**src/rtl/fetch_stage.sv**
```systemverilog
// fetch_stage: instruction fetch stage.
// Holds the word-addressed program counter, presents it to the instruction
// memory as a combinational read address, and captures the returned word into
// the IF/ID pipeline register. Honours hazard stalls and branch/jump redirects,
// and parks in HALT once the PC runs past the populated IMEM range.
//
// Ports:
//   clk              rising-edge clock
//   rst_n            asynchronous active-low reset
//   stall            hold PC and IF/ID contents
//   redirect         branch/jump taken: load PC from redirect_target, flush IF/ID
//   redirect_target  word address of the redirect destination
//   imem_addr        IMEM read address (= PC)
//   imem_data        IMEM read data, valid in the same cycle
//   ifid_instr       captured instruction
//   ifid_pc          word address of ifid_instr
//   ifid_pc_plus1    ifid_pc + 1
//   ifid_valid       IF/ID holds a real instruction (0 = bubble)
//   halted           high while in HALT
//   fetch_count      saturating count of valid captures since reset
module fetch_stage #(
  parameter logic [31:0] RESET_PC   = 32'd0,
  parameter int unsigned IMEM_DEPTH = 256
) (
  input  logic        clk,
  input  logic        rst_n,
  input  logic        stall,
  input  logic        redirect,
  input  logic [31:0] redirect_target,
  output logic [31:0] imem_addr,
  input  logic [31:0] imem_data,
  output logic [31:0] ifid_instr,
  output logic [31:0] ifid_pc,
  output logic [31:0] ifid_pc_plus1,
  output logic        ifid_valid,
  output logic        halted,
  output logic [31:0] fetch_count
);

  localparam logic [31:0] DEPTH = 32'(IMEM_DEPTH);
  localparam logic [31:0] LAST  = 32'(IMEM_DEPTH - 1);

  typedef enum logic [1:0] {
    BOOT = 2'd0,
    RUN  = 2'd1,
    HALT = 2'd2
  } state_t;

  state_t      state, state_nx;
  logic [31:0] pc, pc_nx;
  logic [31:0] instr_nx, ipc_nx, plus1_nx, cnt_nx;
  logic        valid_nx;
  logic        target_ok;

  assign target_ok = (redirect_target < DEPTH);

  always_ff @(posedge clk or negedge rst_n) begin
    if (!rst_n) begin
      state         <= BOOT;
      pc            <= RESET_PC;
      ifid_instr    <= '0;
      ifid_pc       <= '0;
      ifid_pc_plus1 <= '0;
      ifid_valid    <= 1'b0;
      fetch_count   <= '0;
    end else begin
      state         <= state_nx;
      pc            <= pc_nx;
      ifid_instr    <= instr_nx;
      ifid_pc       <= ipc_nx;
      ifid_pc_plus1 <= plus1_nx;
      ifid_valid    <= valid_nx;
      fetch_count   <= cnt_nx;
    end
  end

  always_comb begin
    state_nx = state;
    pc_nx    = pc;
    instr_nx = ifid_instr;
    ipc_nx   = ifid_pc;
    plus1_nx = ifid_pc_plus1;
    valid_nx = ifid_valid;
    cnt_nx   = fetch_count;
    unique case (state)
      BOOT: begin
        state_nx = RUN;
        if (redirect) begin
          pc_nx    = redirect_target;
          instr_nx = '0;
          valid_nx = 1'b0;
          if (!target_ok) state_nx = HALT;
        end
      end
      RUN: begin
        if (redirect) begin
          // redirect outranks stall: the flushed slot is a bubble either way
          pc_nx    = redirect_target;
          instr_nx = '0;
          valid_nx = 1'b0;
          if (!target_ok) state_nx = HALT;
        end else if (!stall) begin
          instr_nx = imem_data;
          ipc_nx   = pc;
          plus1_nx = pc + 32'd1;
          valid_nx = 1'b1;
          if (fetch_count != '1) cnt_nx = fetch_count + 32'd1;
          pc_nx    = pc + 32'd1;
          // the last populated word is still captured; HALT then bubbles it out
          if (pc >= LAST) state_nx = HALT;
        end
      end
      HALT: begin
        valid_nx = 1'b0;
        if (redirect) begin
          pc_nx    = redirect_target;
          instr_nx = '0;
          if (target_ok) state_nx = RUN;
        end
      end
      default: state_nx = BOOT;
    endcase
  end

  assign imem_addr = pc;
  assign halted    = (state == HALT);

endmodule

```
**config.mk**
```make
export PLATFORM = asap7
export DESIGN_NAME = fetch_stage
export DESIGN_NICKNAME = d
export VERILOG_FILES = /design/src/rtl/fetch_stage.sv
export SDC_FILE = /design/constraint.sdc
export NUM_CORES = 1
export LEC_CHECK = 0
export BUFFER_PORTS_ARGS = -buffer_cell BUFx2_ASAP7_75t_R
export CAP_MARGIN = 20
export CELL_PAD_IN_SITES_DETAIL_PLACEMENT = 0
export CELL_PAD_IN_SITES_GLOBAL_PLACEMENT = 1
export CORE_MARGIN = 1
export CORE_UTILIZATION = 48
export CORNER = BC
export CTS_BUF_LIST = BUFx8_ASAP7_75t_R
export CTS_CLUSTER_DIAMETER = 8
export DETAILED_ROUTE_END_ITERATION = 10
export GPL_TIMING_DRIVEN = 0
export PLACE_DENSITY_LB_ADDON = 0.1
export SYNTH_ARGS = -nofsm -noshare
export SYNTH_HDL_FRONTEND = slang
export SYNTH_SLANG_ARGS = --single-unit
```
**constraint.sdc**
```tcl
# times in ps, capacitances in fF
create_clock -name clk -period 355 [get_ports clk]
set_input_delay 17.75 -clock clk [delete_from_list [all_inputs] [get_ports clk]]
set_output_delay 17.75 -clock clk [all_outputs]
set_load 1 [all_outputs]
```
After elaboration in Yosys (flattened, before gate mapping)
Index checks and enable logic that the tools add are counted.
{"block": "op_classes", "addsub": 2, "order_cmp": 2, "n_eq_ne": 10, "muxes": 21, "n_bitwise": 2, "n_reduce_logical": 9}
{"operator": "2-to-1 mux 32 bit", "n": 6}
{"operator": "one-hot mux 32 bit (2 select lines)", "n": 2}
{"operator": "adder 32 x 1 -> 32 bit, second input constant", "n": 2}
{"operator": "greater-or-equal comparator 32 x 8 -> 1 bit, second input constant", "n": 1}
{"operator": "less-than comparator 32 x 9 -> 1 bit, second input constant", "n": 1}
{"operator": "!= test 32 bit, second input constant", "n": 1}
{"operator": "2-to-1 mux 2 bit", "n": 8}
{"operator": "!= test 3 bit, second input constant", "n": 3}
{"operator": "AND reduction 3 bit", "n": 3}
{"operator": "one-hot mux 2 bit (3 select lines)", "n": 1}
{"operator": "AND reduction 5 bit", "n": 1}
{"operator": "!= test 2 x 1 -> 1 bit, second input constant", "n": 2}
{"operator": "!= test 2 bit, second input constant", "n": 2}
{"operator": "AND reduction 4 bit", "n": 1}
{"operator": "2-to-1 mux 1 bit", "n": 3}
{"operator": "one-hot mux 1 bit (3 select lines)", "n": 1}
{"operator": "nonzero test 3 bit", "n": 1}
{"operator": "== test 2 x 1 -> 1 bit, second input constant", "n": 1}
{"operator": "== test 2 bit, second input constant", "n": 1}
{"operator": "zero test 2 bit", "n": 1}
{"operator": "inverter 1 bit", "n": 2}
{"operator": "nonzero test 2 bit", "n": 1}
{"operator": "OR reduction 2 bit", "n": 1}
{"block": "totals", "ff_bits": 163, "in_bits": 68, "wordCells": 53}

Logic depth before layout (Yosys ltp)
Gate-level depths: netlist of the first run.
{"block": "logic_depth", "ltp_word": 5, "depth_mapped": 9, "depth_no_buf": 5}

Worst setup path after synthesis of the first run
Ideal clock, no wire load.
{"block": "synth_timing", "path_kind": "register to register", "from": "register pc[7] (netlist: imem_addr[7])", "to": "register pc[31] (netlist: imem_addr[31])", "setup_time_ps": 5.9, "arrival_ps": 232.6, "required_ps": 349.1, "path_slack_ps": 116.5, "path_stages_with_launch": 8, "path_buffers": 2, "synth_period_minus_slack_ps": 238.5, "path_cell_list": "DFFASRHQNx1 > BUFx6f > OR5x2 > OR3x1 > BUFx6f > OR4x2 > OR4x1 > OA211x2"}
{"block": "synth_via", "elab_chain_cells": 4}
{"element": "from (decl)", "line_no": "50", "rtl": "logic [31:0] pc, pc_nx;"}
{"element": "from (signal assigned)", "line_no": "68", "rtl": "pc <= pc_nx;"}
{"element": "adder 32 x 1 -> 32 bit", "line_no": "108", "rtl": "pc_nx = pc + 32'd1;"}
{"element": "2-to-1 mux 32 bit", "line_no": "102", "rtl": "end else if (!stall) begin"}
{"element": "2-to-1 mux 32 bit", "line_no": "96", "rtl": "if (redirect) begin"}
{"element": "one-hot mux 32 bit (2 select lines)", "line_no": "85", "rtl": "unique case (state)"}
Every way passes these cells. The select of a mux whose other input is x is not followed.
A chain may end at the register's enable or synchronous reset.

Final worst setup path of the first run
{"block": "layout_timing", "from": "register pc[3] (netlist: imem_addr[3])", "to": "register pc[31] (netlist: imem_addr[31])"}
The elaborated chain is that of the path after synthesis.

==> parameters.txt, run 1 <==
Parameter                              Value

Run status
  Run status    finished, final reports clean

Critical path
  Highest fanout seen on the critical path    9
  Critical register-to-register path endpoint    imem_addr[31]
  Setup slack, reg-to-reg    just under 100 ps
  Startpoint Class    register
  Crit end category    register
  Reg2Reg Launch Point    imem_addr[3]
  Data required, critical path    around 400 ps
  Data arrival time of the worst path    approximately 300 ps
  Type of the worst setup path    register to register
  R2R depth    6

Worst hold path
  Beginning of the worst hold path    imem_data[31]
  Worst min path class    primary input to register
  Worst hold path stage count    4
  Min-Delay Endpoint    ifid_instr[31]

Drt
  Post-DRT Antenna Nets    0
  Per-cell via count in the routed design    slightly below 7
  DR iter-0 viols    ~230
  M3 WL    between 1500 and 2000 um
  Routed length per instance    2.19 um
  Routed length on M2    1230 um
  Total vias in the final route    around 10000
  Remaining DRCs    0
  M4 Wirelength    between 300 and 400 um
  Uppermost signal routing layer after detailed routing    M5
  Detailed-route wire length    roughly 3400 um
  Number of detailed-routing iterations run before antenna repair    4

Timing
  Post-route clock skew    approximately 4.8 ps
  Worst slew margin    54.2%
  Transition time at the pin with the least slew margin    roughly 150 ps
  Hold Fails Final Rpt    0
  Number of max-slew violations in the final report    0
  Setup TNS    0 ps
  RSZ-0062 raised after global routing    no
  Crit share post-route    roughly 73%
  Final count of negative-setup-slack endpoints    0
  Max Clock Freq    roughly 3900 MHz
  Minimum period implied by the final worst setup slack    roughly 260 ps

Die
  I/O Pins    230
  Placeable core region    264 um^2
  Starting density of the core    between 40% and 50%
  DIE AREA    around 340 um^2
  Horizontal extent of the die    roughly 18 um
  Height of the die    18.3 um
  Site row count    60

Yosys
  Average size of a mapped cell    0.139 um^2
  Proportion of synthesized flip-flops having asynchronous set or reset    100%
  Number of library cell types mapped by synthesis    38
  Number of register bits inferred by synthesis    around 160
  Dominant synthesized flop cell    DFFASRHQNx1_ASAP7_75t_R
  Netlist area before placement    ~130 um^2
  Yosys warns    1
  Cell count after synthesis    roughly 920
  Proportion of synthesized chip area in sequential cells    around half

GRT
  Total routing resource utilization after global routing    a little under an eighth
  Largest net degree at the start of global routing    just over 70
  First-pass GRT wire length    between 5000 and 6000 um
  Via count of the first global-routing pass    ~9400
  Global route overflow    0

CTS
  Number of buffers between clock root and the deepest sink    2
  Max H-tree Level    4
  Clock tree root driver cell    BUFx8_ASAP7_75t_R
  Clock sinks    163
  Total CTS buffers    17
  # Post-CTS Setup Buffers    0
  Clock Latency Late Sink    approximately 50 ps
  Clock tree from TritonCTS    built
  Clock edge transition at the registers on the reported setup and hold paths    ~15 ps

Final layout
  Fraction of final layout cells sized beyond drive strength 1    between 30% and 40%
  Commonest non-fill, non-tap cell in the layout    BUFx2_ASAP7_75t_R
  Final-stage net count    around 1500
  Number of antenna cells inserted    0
  Most frequent cells in the layout    BUFx2_ASAP7_75t_R (354), INVx1_ASAP7_75t_R (179), DFFASRHQNx1_ASAP7_75t_R (163), TIEHIx1_ASAP7_75t_R (163), AO21x1_ASAP7_75t_R (91)
  Fin util    a little over three fifths
  Area growth from synthesis to final layout    29.6%

Power and ir drop
  Static power due to leakage    85.5 nW
  Power density over cell area    between 10000 and 15000 mW/mm^2
  Maximum resistive drop on vdd    0.00440 V

Place
  I/O Buffers    roughly 230
  Routability Congestion    0.571
  Dpl hpwl    ~2500 um

Run
  Count of maximum capacitance violations    0
[kinds of logic (layout without fill, tap and decap cells)]
logic type	after synthesis	count (layout)	synth area share, %
buf+inv	248	582	10.5
xor+xnor	37	37	4.64
simple gates	271	271	19.7
other cells	1	163	0.0341
flops	163	163	48.2
compound gates	203	203	16.8
[area by class of cell]
type | instances | area [um^2]
multi-input cells | 511 | 52.8
repair buffers | 302 | 22.5
fillers | 1560 | 98.1
clock buffers | 18 | 3.15
flip-flops and latches | 163 | 61.8
tie cells | 163 | 7.13
plain buffers | 71 | 5.76
clock inverters | 14 | 1.68
well taps | 120 | 3.50
inverters | 177 | 7.74
[flip-flops by register name, summed over array words and instances (netlist names)]
signal         count
fetch_count       32
ifid_instr        32
ifid_pc           32
ifid_pc_plus1     32
ifid_valid         1
imem_addr         32
state              2
[where the power goes]
| group | internal (mW) | switching, mW |
|---|---|---|
| combinational | 0.456 | 0.451 |
| sequential | 0.778 | 0.0948 |
| clock | 0.254 | 0.286 |
| total | 1.49 | 0.832 |
[critical path, stage by stage, from the launching register on]
cell                     delay, ps
DFFASRHQNx1_ASAP7_75t_R         61
OR5x2_ASAP7_75t_R               52
OR3x1_ASAP7_75t_R               27
BUFx6f_ASAP7_75t_R              16
OR4x2_ASAP7_75t_R               39
OR4x1_ASAP7_75t_R               30
OA211x2_ASAP7_75t_R             26
[synthesized netlist by cell type (3+ instances only)]
master	instances	area, um^2
OAI21x1_ASAP7_75t_R	13	1.52
XNOR2x2_ASAP7_75t_R	36	5.77
AOI21x1_ASAP7_75t_R	11	1.28
AO221x1_ASAP7_75t_R	3	0.437
AND5x1_ASAP7_75t_R	4	0.467
NOR2x1_ASAP7_75t_R	17	1.49
OR4x1_ASAP7_75t_R	30	3.06
AND4x1_ASAP7_75t_R	16	1.63
BUFx3_ASAP7_75t_R	8	0.700
DFFASRHQNx1_ASAP7_75t_R	163	61.8
NAND2x1_ASAP7_75t_R	48	4.20
BUFx4f_ASAP7_75t_R	4	0.467
OR2x2_ASAP7_75t_R	10	0.875
OA21x2_ASAP7_75t_R	42	4.29
BUFx2_ASAP7_75t_R	55	4.01
INVx1_ASAP7_75t_R	177	7.74
OR5x1_ASAP7_75t_R	10	1.17
AND3x1_ASAP7_75t_R	60	5.25
AO21x1_ASAP7_75t_R	91	7.96
AO22x1_ASAP7_75t_R	16	2.10
OR3x1_ASAP7_75t_R	37	3.24
OR4x2_ASAP7_75t_R	4	0.467
NOR3x1_ASAP7_75t_R	4	0.642
OA211x2_ASAP7_75t_R	8	0.933
AND2x2_ASAP7_75t_R	28	2.45
OAI22x1_ASAP7_75t_R	6	0.875
BUFx6f_ASAP7_75t_R	4	0.583
[timing repair]
| action | in CTS | in global routing |
|---|---|---|
| hold buffers | 70 | 2 |
| gates resized for setup | 0 | 0 |
| endpoints found under the hold margin | 89 | 2 |
[layer usage]
metal	global-route usage (%)	vias up
M1	-	3841
M2	27.3	5768
M3	24.6	723
M4	3.45	155
M5	3.22	0
M6	0	0
M7	0	-
[worst max path at each step]
stage | start | to | slack, ps
final | imem_addr[3] | imem_addr[31] | 96
after global routing | fetch_count[22] | fetch_count[2] | 91
after CTS | fetch_count[22] | fetch_count[2] | 99
after detailed placement | fetch_count[22] | fetch_count[2] | 102
after global placement | fetch_count[22] | fetch_count[2] | 102
after floorplan | imem_addr[7] | imem_addr[31] | 116
[per-stage QoR]
stage               setup slack [ps]  hold WS, ps  std cells  instance area [um^2]  power (mW)
finish                          96.0         1.03       1539                   166        2.32
global route                    90.5       0.0366       1539                   166        2.39
CTS                             98.7       0.0272       1537                   166        2.33
detailed placement               102         30.8       1435                   156        1.78
global placement                 102         33.4       1433                   155        1.77
floorplan                        116        0.847       1085                   135        1.47
No activity file was read; power rests on OpenSTA's default activity.
==> inputs of run 2 (changes only) <==
--- a/config.mk
+++ b/config.mk
@@ -10,7 +10,7 @@
 export CELL_PAD_IN_SITES_DETAIL_PLACEMENT = 0
 export CELL_PAD_IN_SITES_GLOBAL_PLACEMENT = 1
 export CORE_MARGIN = 1
-export CORE_UTILIZATION = 48
+export CORE_UTILIZATION = 40
 export CORNER = BC
 export CTS_BUF_LIST = BUFx8_ASAP7_75t_R
 export CTS_CLUSTER_DIAMETER = 8
==> constraint.sdc (replaced) <==
# times in ps, capacitances in fF
create_clock -name clk -period 230 [get_ports clk]
set_input_delay 11.5 -clock clk [delete_from_list [all_inputs] [get_ports clk]]
set_output_delay 11.5 -clock clk [all_outputs]
set_load 1 [all_outputs]
==> run 2 against run 1 <==
  * Total power up 57%
  * Clock skew up 0.20 ps
  * Via count up 4.4%
  * Core utilization down 7.4 points
  * Critical path depth unchanged
  * First-iteration DRC count up 23%
  * Non-clock buffer count up 75
  * Design area up 4.5%
==> parameters.txt, run 2 (synthesis gave the netlist of run 1 again) <==
Parameter                              Value

Die
  Height of the die    19.9 um (was 18.3 um)
  DIE AREA    396 um^2 (was 336 um^2)
  Site row count    65 (was 60)
  Starting density of the core    41.0% (was 48.5%)
  I/O Pins    230 (unchanged)
  Horizontal extent of the die    19.9 um (was 18.3 um)
  Placeable core region    313 um^2 (was 264 um^2)

Critical path
  Cell with the largest stage delay on the worst path    OR5x2_ASAP7_75t_R (was DFFASRHQNx1_ASAP7_75t_R)
  Data required, critical path    275 ps (was 399 ps)
  Highest fanout seen on the critical path    7 (was 9)
  Startpoint Class    register (unchanged)
  Data arrival time of the worst path    274 ps (was 303 ps)
  Slowest Stage Delay on Critical Path    46 ps (was 61 ps)
  Crit end category    register (unchanged)
  Critical path buffers and inverters    1 (unchanged)
  Type of the worst setup path    register to register (unchanged)
  Critical path cell sequence    OR5x2 > OR3x1 > BUFx6f > OR4x2 > OR4x1 > OA211x2 (unchanged)
  CP top delay family    simple AND/OR/NAND/NOR gates (unchanged)

Final layout
  Area growth from synthesis to final layout    35.4% (was 29.6%)
  Fraction of final layout cells sized beyond drive strength 1    41.6% (was 38.1%)
  Area taken by flip-flops and latches    61.8 um^2 (unchanged)
  Final-stage net count    1549 (was 1474)
  Total of fill cells in the finished design    1823 (was 1560)
  Non-filler instance count after layout    1624 (was 1539)
  Most frequent cells in the layout    BUFx2_ASAP7_75t_R (388), INVx1_ASAP7_75t_R (176), DFFASRHQNx1_ASAP7_75t_R (163), TIEHIx1_ASAP7_75t_R (163), AO21x1_ASAP7_75t_R (91) (was BUFx2_ASAP7_75t_R (354), INVx1_ASAP7_75t_R (179), DFFASRHQNx1_ASAP7_75t_R (163), TIEHIx1_ASAP7_75t_R (163), AO21x1_ASAP7_75t_R (91))
  Number of antenna cells inserted    0 (unchanged)
  Commonest non-fill, non-tap cell in the layout    BUFx2_ASAP7_75t_R (unchanged)
  Multi-input gate area in the final layout    53.1 um^2 (was 52.8 um^2)

Power and ir drop
  Maximum resistive drop on vdd    0.00639 V (was 0.00440 V)
  Static power due to leakage    92.1 nW (was 85.5 nW)
  Power density over cell area    21000 mW/mm^2 (was 14000 mW/mm^2)

Timing
  RSZ-0062 raised after global routing    yes (was no)
  Crit share post-route    99.4% (was 73.0%)
  Transition time at the pin with the least slew margin    141 ps (was 147 ps)
  Max Clock Freq    4370 MHz (was 3860 MHz)
  Post-route clock skew    5.00 ps (was 4.80 ps)
  Hold Fails Final Rpt    0 (unchanged)
  Worst slew margin    55.8% (was 54.2%)
  Number of max-slew violations in the final report    0 (unchanged)
  Final count of negative-setup-slack endpoints    0 (unchanged)
  Minimum period implied by the final worst setup slack    229 ps (was 259 ps)
  Setup TNS    0 ps (unchanged)

Drt
  Remaining DRCs    0 (unchanged)
  Routed length per instance    2.23 um (was 2.19 um)
  DR iter-0 viols    281 (was 229)
  Number of detailed-routing iterations run before antenna repair    4 (unchanged)
  Per-cell via count in the routed design    6.74 (was 6.81)
  Total vias in the final route    10900 (was 10500)
  Detailed-route wire length    3630 um (was 3370 um)
  Post-DRT Antenna Nets    0 (unchanged)

Place
  I/O Buffers    228 (unchanged)
  Routability Congestion    0.562 (was 0.571)
  Cell count after placement    1445 (was 1435)
  Dpl hpwl    2590 um (was 2520 um)

CTS
  Clock edge transition at the registers on the reported setup and hold paths    15 ps (about the same)
  Clock sinks    163 (unchanged)
  Clock tree root driver cell    BUFx8_ASAP7_75t_R (unchanged)
  Max H-tree Level    4 (unchanged)
  Clock Latency Late Sink    52 ps (was 50 ps)
  Number of buffers between clock root and the deepest sink    2 (unchanged)
  Clock tree from TritonCTS    built (unchanged)
  Total CTS buffers    17 (unchanged)

Run status
  Run status    finished, final reports clean (unchanged)

Run
  Count of maximum capacitance violations    0 (unchanged)

GRT
  Largest net degree at the start of global routing    66 (was 72)
  Total routing resource utilization after global routing    11.1% (was 11.9%)
  Via count of the first global-routing pass    9910 (was 9423)
  First-pass GRT wire length    5400 um (was 5110 um)
  Global route overflow    0 (unchanged)

Worst hold path
  Worst min path class    primary input to register (unchanged)
-- run 2: cell count changes in the layout (fill, tap and decap cells not counted), sizes merged --
cell and change:
BUF +74, CKINVDC +3, INV -2
-- run 2: routing by layer --
layer | wire [um] | global-route usage (%)
M5 | 149 | 2.93
M6 | 0 | 0
M3 | 1710 | 22.0
M7 | 0 | 0
M4 | 391 | 3.62
M2 | 1380 | 25.7
-- run 2: layout make-up --
cell class,instances,area share [%]
Sequential cell,163,35.6
Clock inverter,15,1.45
Multi-Input combinational cell,511,30.6
Tap cell,130,2.18
Tie cell,163,4.11
Buffer,64,3.11
Clock buffer,17,1.71
Timing Repair Buffer,384,16.8
Inverter,177,4.47
-- run 2: path summary, 6_finish.rpt --
path	start	end	slack, ps	cells after the start
max in group asynchronous	rst_n	ifid_pc_plus1[17]	148	5
min in group asynchronous	rst_n	ifid_pc_plus1[6]	7	4
worst min-delay path	imem_data[13]	ifid_instr[13]	3	5
worst max register to register	imem_addr[6]	imem_addr[31]	1	6
worst min register to register	ifid_pc_plus1[22]	ifid_pc_plus1[22]	39	1
worst max-delay path	imem_addr[6]	imem_addr[31]	1	6
-- run 2: report_power, final --
group	total [mW]	internal, mW	switching (mW)
combinational	1.47	0.741	0.725
sequential	1.33	1.20	0.130
clock	0.850	0.382	0.468
total	3.65	2.32	1.32
-- run 2: timing repair --
action,CTS,global route
setup buffers,21,18
gates resized for setup,7,8
pin swaps,7,13
hold buffers,114,1
hold endpoints to repair,117,1
setup endpoints to repair,46,50
-- run 2: tightest hold or removal path: cells and delay by family --
| family | cells | cell delay, ps |
|---|---|---|
| buffers and inverters | 3 | 34 |
| AO/OA/AOI/OAI | 1 | 12 |
| AND/OR/NAND/NOR | 1 | 10 |
-- run 2: metrics by stage --
stage          util (%)  setup slack, ps  hold WS [ps]  area, um^2  power, mW
4_1_cts            55.1            -6.17         0.195         172       3.67
3_5_place_dp       50.0            -18.2          27.7         157       2.75
5_1_grt            55.5            -2.25          1.21         174       3.78
3_3_place_gp       49.8            -19.2          27.6         156       2.75
2_1_floorplan         -            -4.51         -5.40         135       2.27
6_report           55.5             1.37          3.26         174       3.65
==> inputs of run 3 (changes only) <==
==> constraint.sdc (replaced) <==
# times in ps, capacitances in fF
create_clock -name clk -period 200 [get_ports clk]
set_input_delay 10 -clock clk [delete_from_list [all_inputs] [get_ports clk]]
set_output_delay 10 -clock clk [all_outputs]
set_load 1 [all_outputs]
==> run 3 against run 2 <==
  * The run now ends with setup timing unresolved
  * Critical path depth stayed put
  * Worst setup slack got worse by 36 ps
  * Critical endpoint is now ifid_pc_plus1[31]
  * Via count grew 1.8%
  * Clock power is 9.9% higher
  * Global-route usage up 0.085 points
  * Sequential power increased by 15%
  * Flip-flop and latch count did not move
  * Highest routed layer unchanged
  * Cell count grew 3.1%
  * Non-clock buffer count up 51
==> parameters.txt, run 3 (synthesis gave the netlist of run 1 again) <==
Parameter                              Value

Power and ir drop
  Part of the total power dissipated in sequential elements    36.1% (was 36.5%)
  Overall power after layout    4.23 mW (was 3.65 mW)
  Clock Power Share    22.1% (was 23.3%)
  Maximum resistive drop on vdd    0.00668 V (was 0.00639 V)
  Switching Fraction    35.5% (was 36.3%)
  Power density over cell area    23200 mW/mm^2 (was 21000 mW/mm^2)
  Combinational fraction of design power    41.9% (was 40.2%)
  Net switching power figure    1.50 mW (was 1.32 mW)
  Static power due to leakage    107 nW (was 92.1 nW)
  Cell Int Power    2.73 mW (was 2.32 mW)

CTS
  Clock Latency Late Sink    50 ps (was 52 ps)
  Clock tree root driver cell    BUFx8_ASAP7_75t_R (unchanged)
  Max H-tree Level    4 (unchanged)
  Clock sinks    163 (unchanged)
  Clock edge transition at the registers on the reported setup and hold paths    16 ps (was 15 ps)
  Clock tree from TritonCTS    built (unchanged)
  Number of buffers between clock root and the deepest sink    2 (unchanged)
  Total CTS buffers    17 (unchanged)

Critical path
  Startpoint Class    register (unchanged)
  Critical path cell sequence    OR5x2 > OR3x1 > BUFx6f > OR4x2 > OR4x1 > OA211x2 (unchanged)
  CP Depth    6 (unchanged)
  Slowest Stage Delay on Critical Path    46 ps (about the same)
  Cell with the largest stage delay on the worst path    OR5x2_ASAP7_75t_R (unchanged)
  Data arrival time of the worst path    278 ps (was 274 ps)
  Highest fanout seen on the critical path    7 (unchanged)
  CP top delay family    simple AND/OR/NAND/NOR gates (unchanged)
  R2R depth    6 (unchanged)
  Critical path buffers and inverters    1 (unchanged)
  Type of the worst setup path    register to register (unchanged)
  Data required, critical path    243 ps (was 275 ps)
  Crit end category    register (unchanged)

Place
  Routability Congestion    0.578 (was 0.562)
  Setup slack at placement    -50.4 ps (was -18.2 ps)
  Post-place instance area    157 um^2 (about the same)
  I/O Buffers    228 (unchanged)
  Cell count after placement    1445 (unchanged)
  Dpl hpwl    2600 um (was 2590 um)

GRT
  Via count of the first global-routing pass    10000 (was 9910)
  Global route overflow    0 (unchanged)
  First-pass GRT wire length    5430 um (was 5400 um)
  Total routing resource utilization after global routing    11.1% (about the same)
  Largest net degree at the start of global routing    68 (was 66)

Die
  Height of the die    19.9 um (unchanged)
  Starting density of the core    41.0% (unchanged)
  DIE AREA    396 um^2 (unchanged)
  I/O Pins    230 (unchanged)
  Site row count    65 (unchanged)
  Horizontal extent of the die    19.9 um (unchanged)
  Placeable core region    313 um^2 (unchanged)

Run status
  Failing checks    setup timing
  Run status    complete, but fails checks (was finished, final reports clean)

Timing
  Setup TNS    -1570 ps (was 0 ps)
  Worst slew margin    43.4% (was 55.8%)
  Final count of negative-setup-slack endpoints    110 (was 0)
  Number of max-slew violations in the final report    0 (unchanged)
  Hold Fails Final Rpt    0 (unchanged)
  Post-route clock skew    4.34 ps (was 5.00 ps)
  Max Clock Freq    4250 MHz (was 4370 MHz)
  Hold slack    4.39 ps (was 3.26 ps)
  Minimum period implied by the final worst setup slack    235 ps (was 229 ps)
  Crit share post-route    118% (was 99.4%)
  RSZ-0062 raised after global routing    yes (unchanged)
  Transition time at the pin with the least slew margin    181 ps (was 141 ps)
  Setup slack after layout    -35.0 ps (was 1.37 ps)

Final layout
  Commonest non-fill, non-tap cell in the layout    BUFx2_ASAP7_75t_R (unchanged)
  Fraction of final layout cells sized beyond drive strength 1    44.1% (was 41.6%)
  Most frequent cells in the layout    BUFx2_ASAP7_75t_R (367), INVx1_ASAP7_75t_R (177), DFFASRHQNx1_ASAP7_75t_R (163), TIEHIx1_ASAP7_75t_R (163), AO21x1_ASAP7_75t_R (91) (was BUFx2_ASAP7_75t_R (388), INVx1_ASAP7_75t_R (176), DFFASRHQNx1_ASAP7_75t_R (163), TIEHIx1_ASAP7_75t_R (163), AO21x1_ASAP7_75t_R (91))
  Area taken by flip-flops and latches    61.8 um^2 (unchanged)
  Fin util    58.3% (was 55.5%)
  Total of fill cells in the finished design    1844 (was 1823)
  Final-stage net count    1600 (was 1549)
  Multi-input gate area in the final layout    54.1 um^2 (was 53.1 um^2)
  Number of antenna cells inserted    0 (unchanged)
  Non-filler instance count after layout    1675 (was 1624)
  Area growth from synthesis to final layout    42.2% (was 35.4%)
  Cell area after layout    182 um^2 (was 174 um^2)

Drt
  Number of detailed-routing iterations run before antenna repair    4 (unchanged)
  Routed length per instance    2.25 um (was 2.23 um)
  Detailed-route wire length    3760 um (was 3630 um)
  Total vias in the final route    11100 (was 10900)
  M4 Wirelength    407 um (was 391 um)
  Per-cell via count in the routed design    6.65 (was 6.74)
  Remaining DRCs    0 (unchanged)
  DR iter-0 viols    178 (was 281)
  Post-DRT Antenna Nets    0 (unchanged)
  M3 WL    1780 um (was 1710 um)
  Routed length on M2    1440 um (was 1380 um)

Worst hold path
  Worst hold path stage count    5 (unchanged)
  Worst min path class    primary input to register (unchanged)

Run
  Count of maximum capacitance violations    0 (unchanged)
## run 3: changes by cell type in the layout (fill, tap and decap cells not counted), moves of 3 or more
cell	before	now
CKINVDCx5p33_ASAP7_75t_R	3	0
NOR2x2_ASAP7_75t_R	1	4
BUFx12f_ASAP7_75t_R	0	13
NOR2x1_ASAP7_75t_R	16	13
BUFx2_ASAP7_75t_R	388	367
BUFx3_ASAP7_75t_R	47	71
BUFx6f_ASAP7_75t_R	8	35
BUFx4f_ASAP7_75t_R	2	9
## run 3: worst register-to-register path, delay by kind of cell (launching register included)
kind,cells,stage delay [ps]
DFF,1,45
and+or+nand+nor,4,140
buffers and inverters,1,15
AOI/OAI and AO/OA,1,27
## run 3: worst paths after layout
check	from	endpoint	slack [ps]
max	imem_addr[6]	ifid_pc_plus1[31]	-35
min	redirect_target[11]	imem_addr[11]	4
max reg2reg	imem_addr[6]	ifid_pc_plus1[31]	-35
min reg2reg	ifid_pc_plus1[8]	ifid_pc_plus1[8]	38
max in group asynchronous	rst_n	ifid_pc[17]	125
min in group asynchronous	rst_n	fetch_count[17]	10
## run 3: area by class of cell
class                   instances  area share, %
clock inverters                14          0.600
repair buffers                438           19.6
clock buffers                  18           1.73
multi-input cells             511           29.7
tie cells                     163           3.91
well taps                     130           2.08
flip-flops and latches        163           33.9
plain buffers                  61           4.16
inverters                     177           4.28
## run 3: what timing repair did
| action | 4_1_cts | 5_1_grt |
|---|---|---|
| pin swaps | 36 | 83 |
| endpoints found under the setup margin | 135 | 140 |
| setup buffers | 50 | 36 |
| hold buffers | 116 | 0 |
| gates cloned | 2 | 6 |
| endpoints found under the hold margin | 93 | 0 |
| resized for setup | 45 | 89 |
## run 3: power groups by stage
stage	Clock, mW	Combinational, mW	Sequential, mW
2_1_floorplan	0	1.06	1.55
3_3_place_gp	0	1.59	1.58
3_5_place_dp	0	1.60	1.57
4_1_cts	0.947	1.75	1.53
5_1_grt	0.975	1.85	1.54
6_report	0.934	1.77	1.53
## run 3: routing by layer
layer  global-route usage [%]  part of all wire [%]  up-vias
M7                          0                     0        -
M6                          0                     0        0
M5                       2.88                   3.7        0
M4                       3.78                    11      138
M3                       22.2                    47      704
M2                       25.8                    38     6214
M1                          -                     -     4091
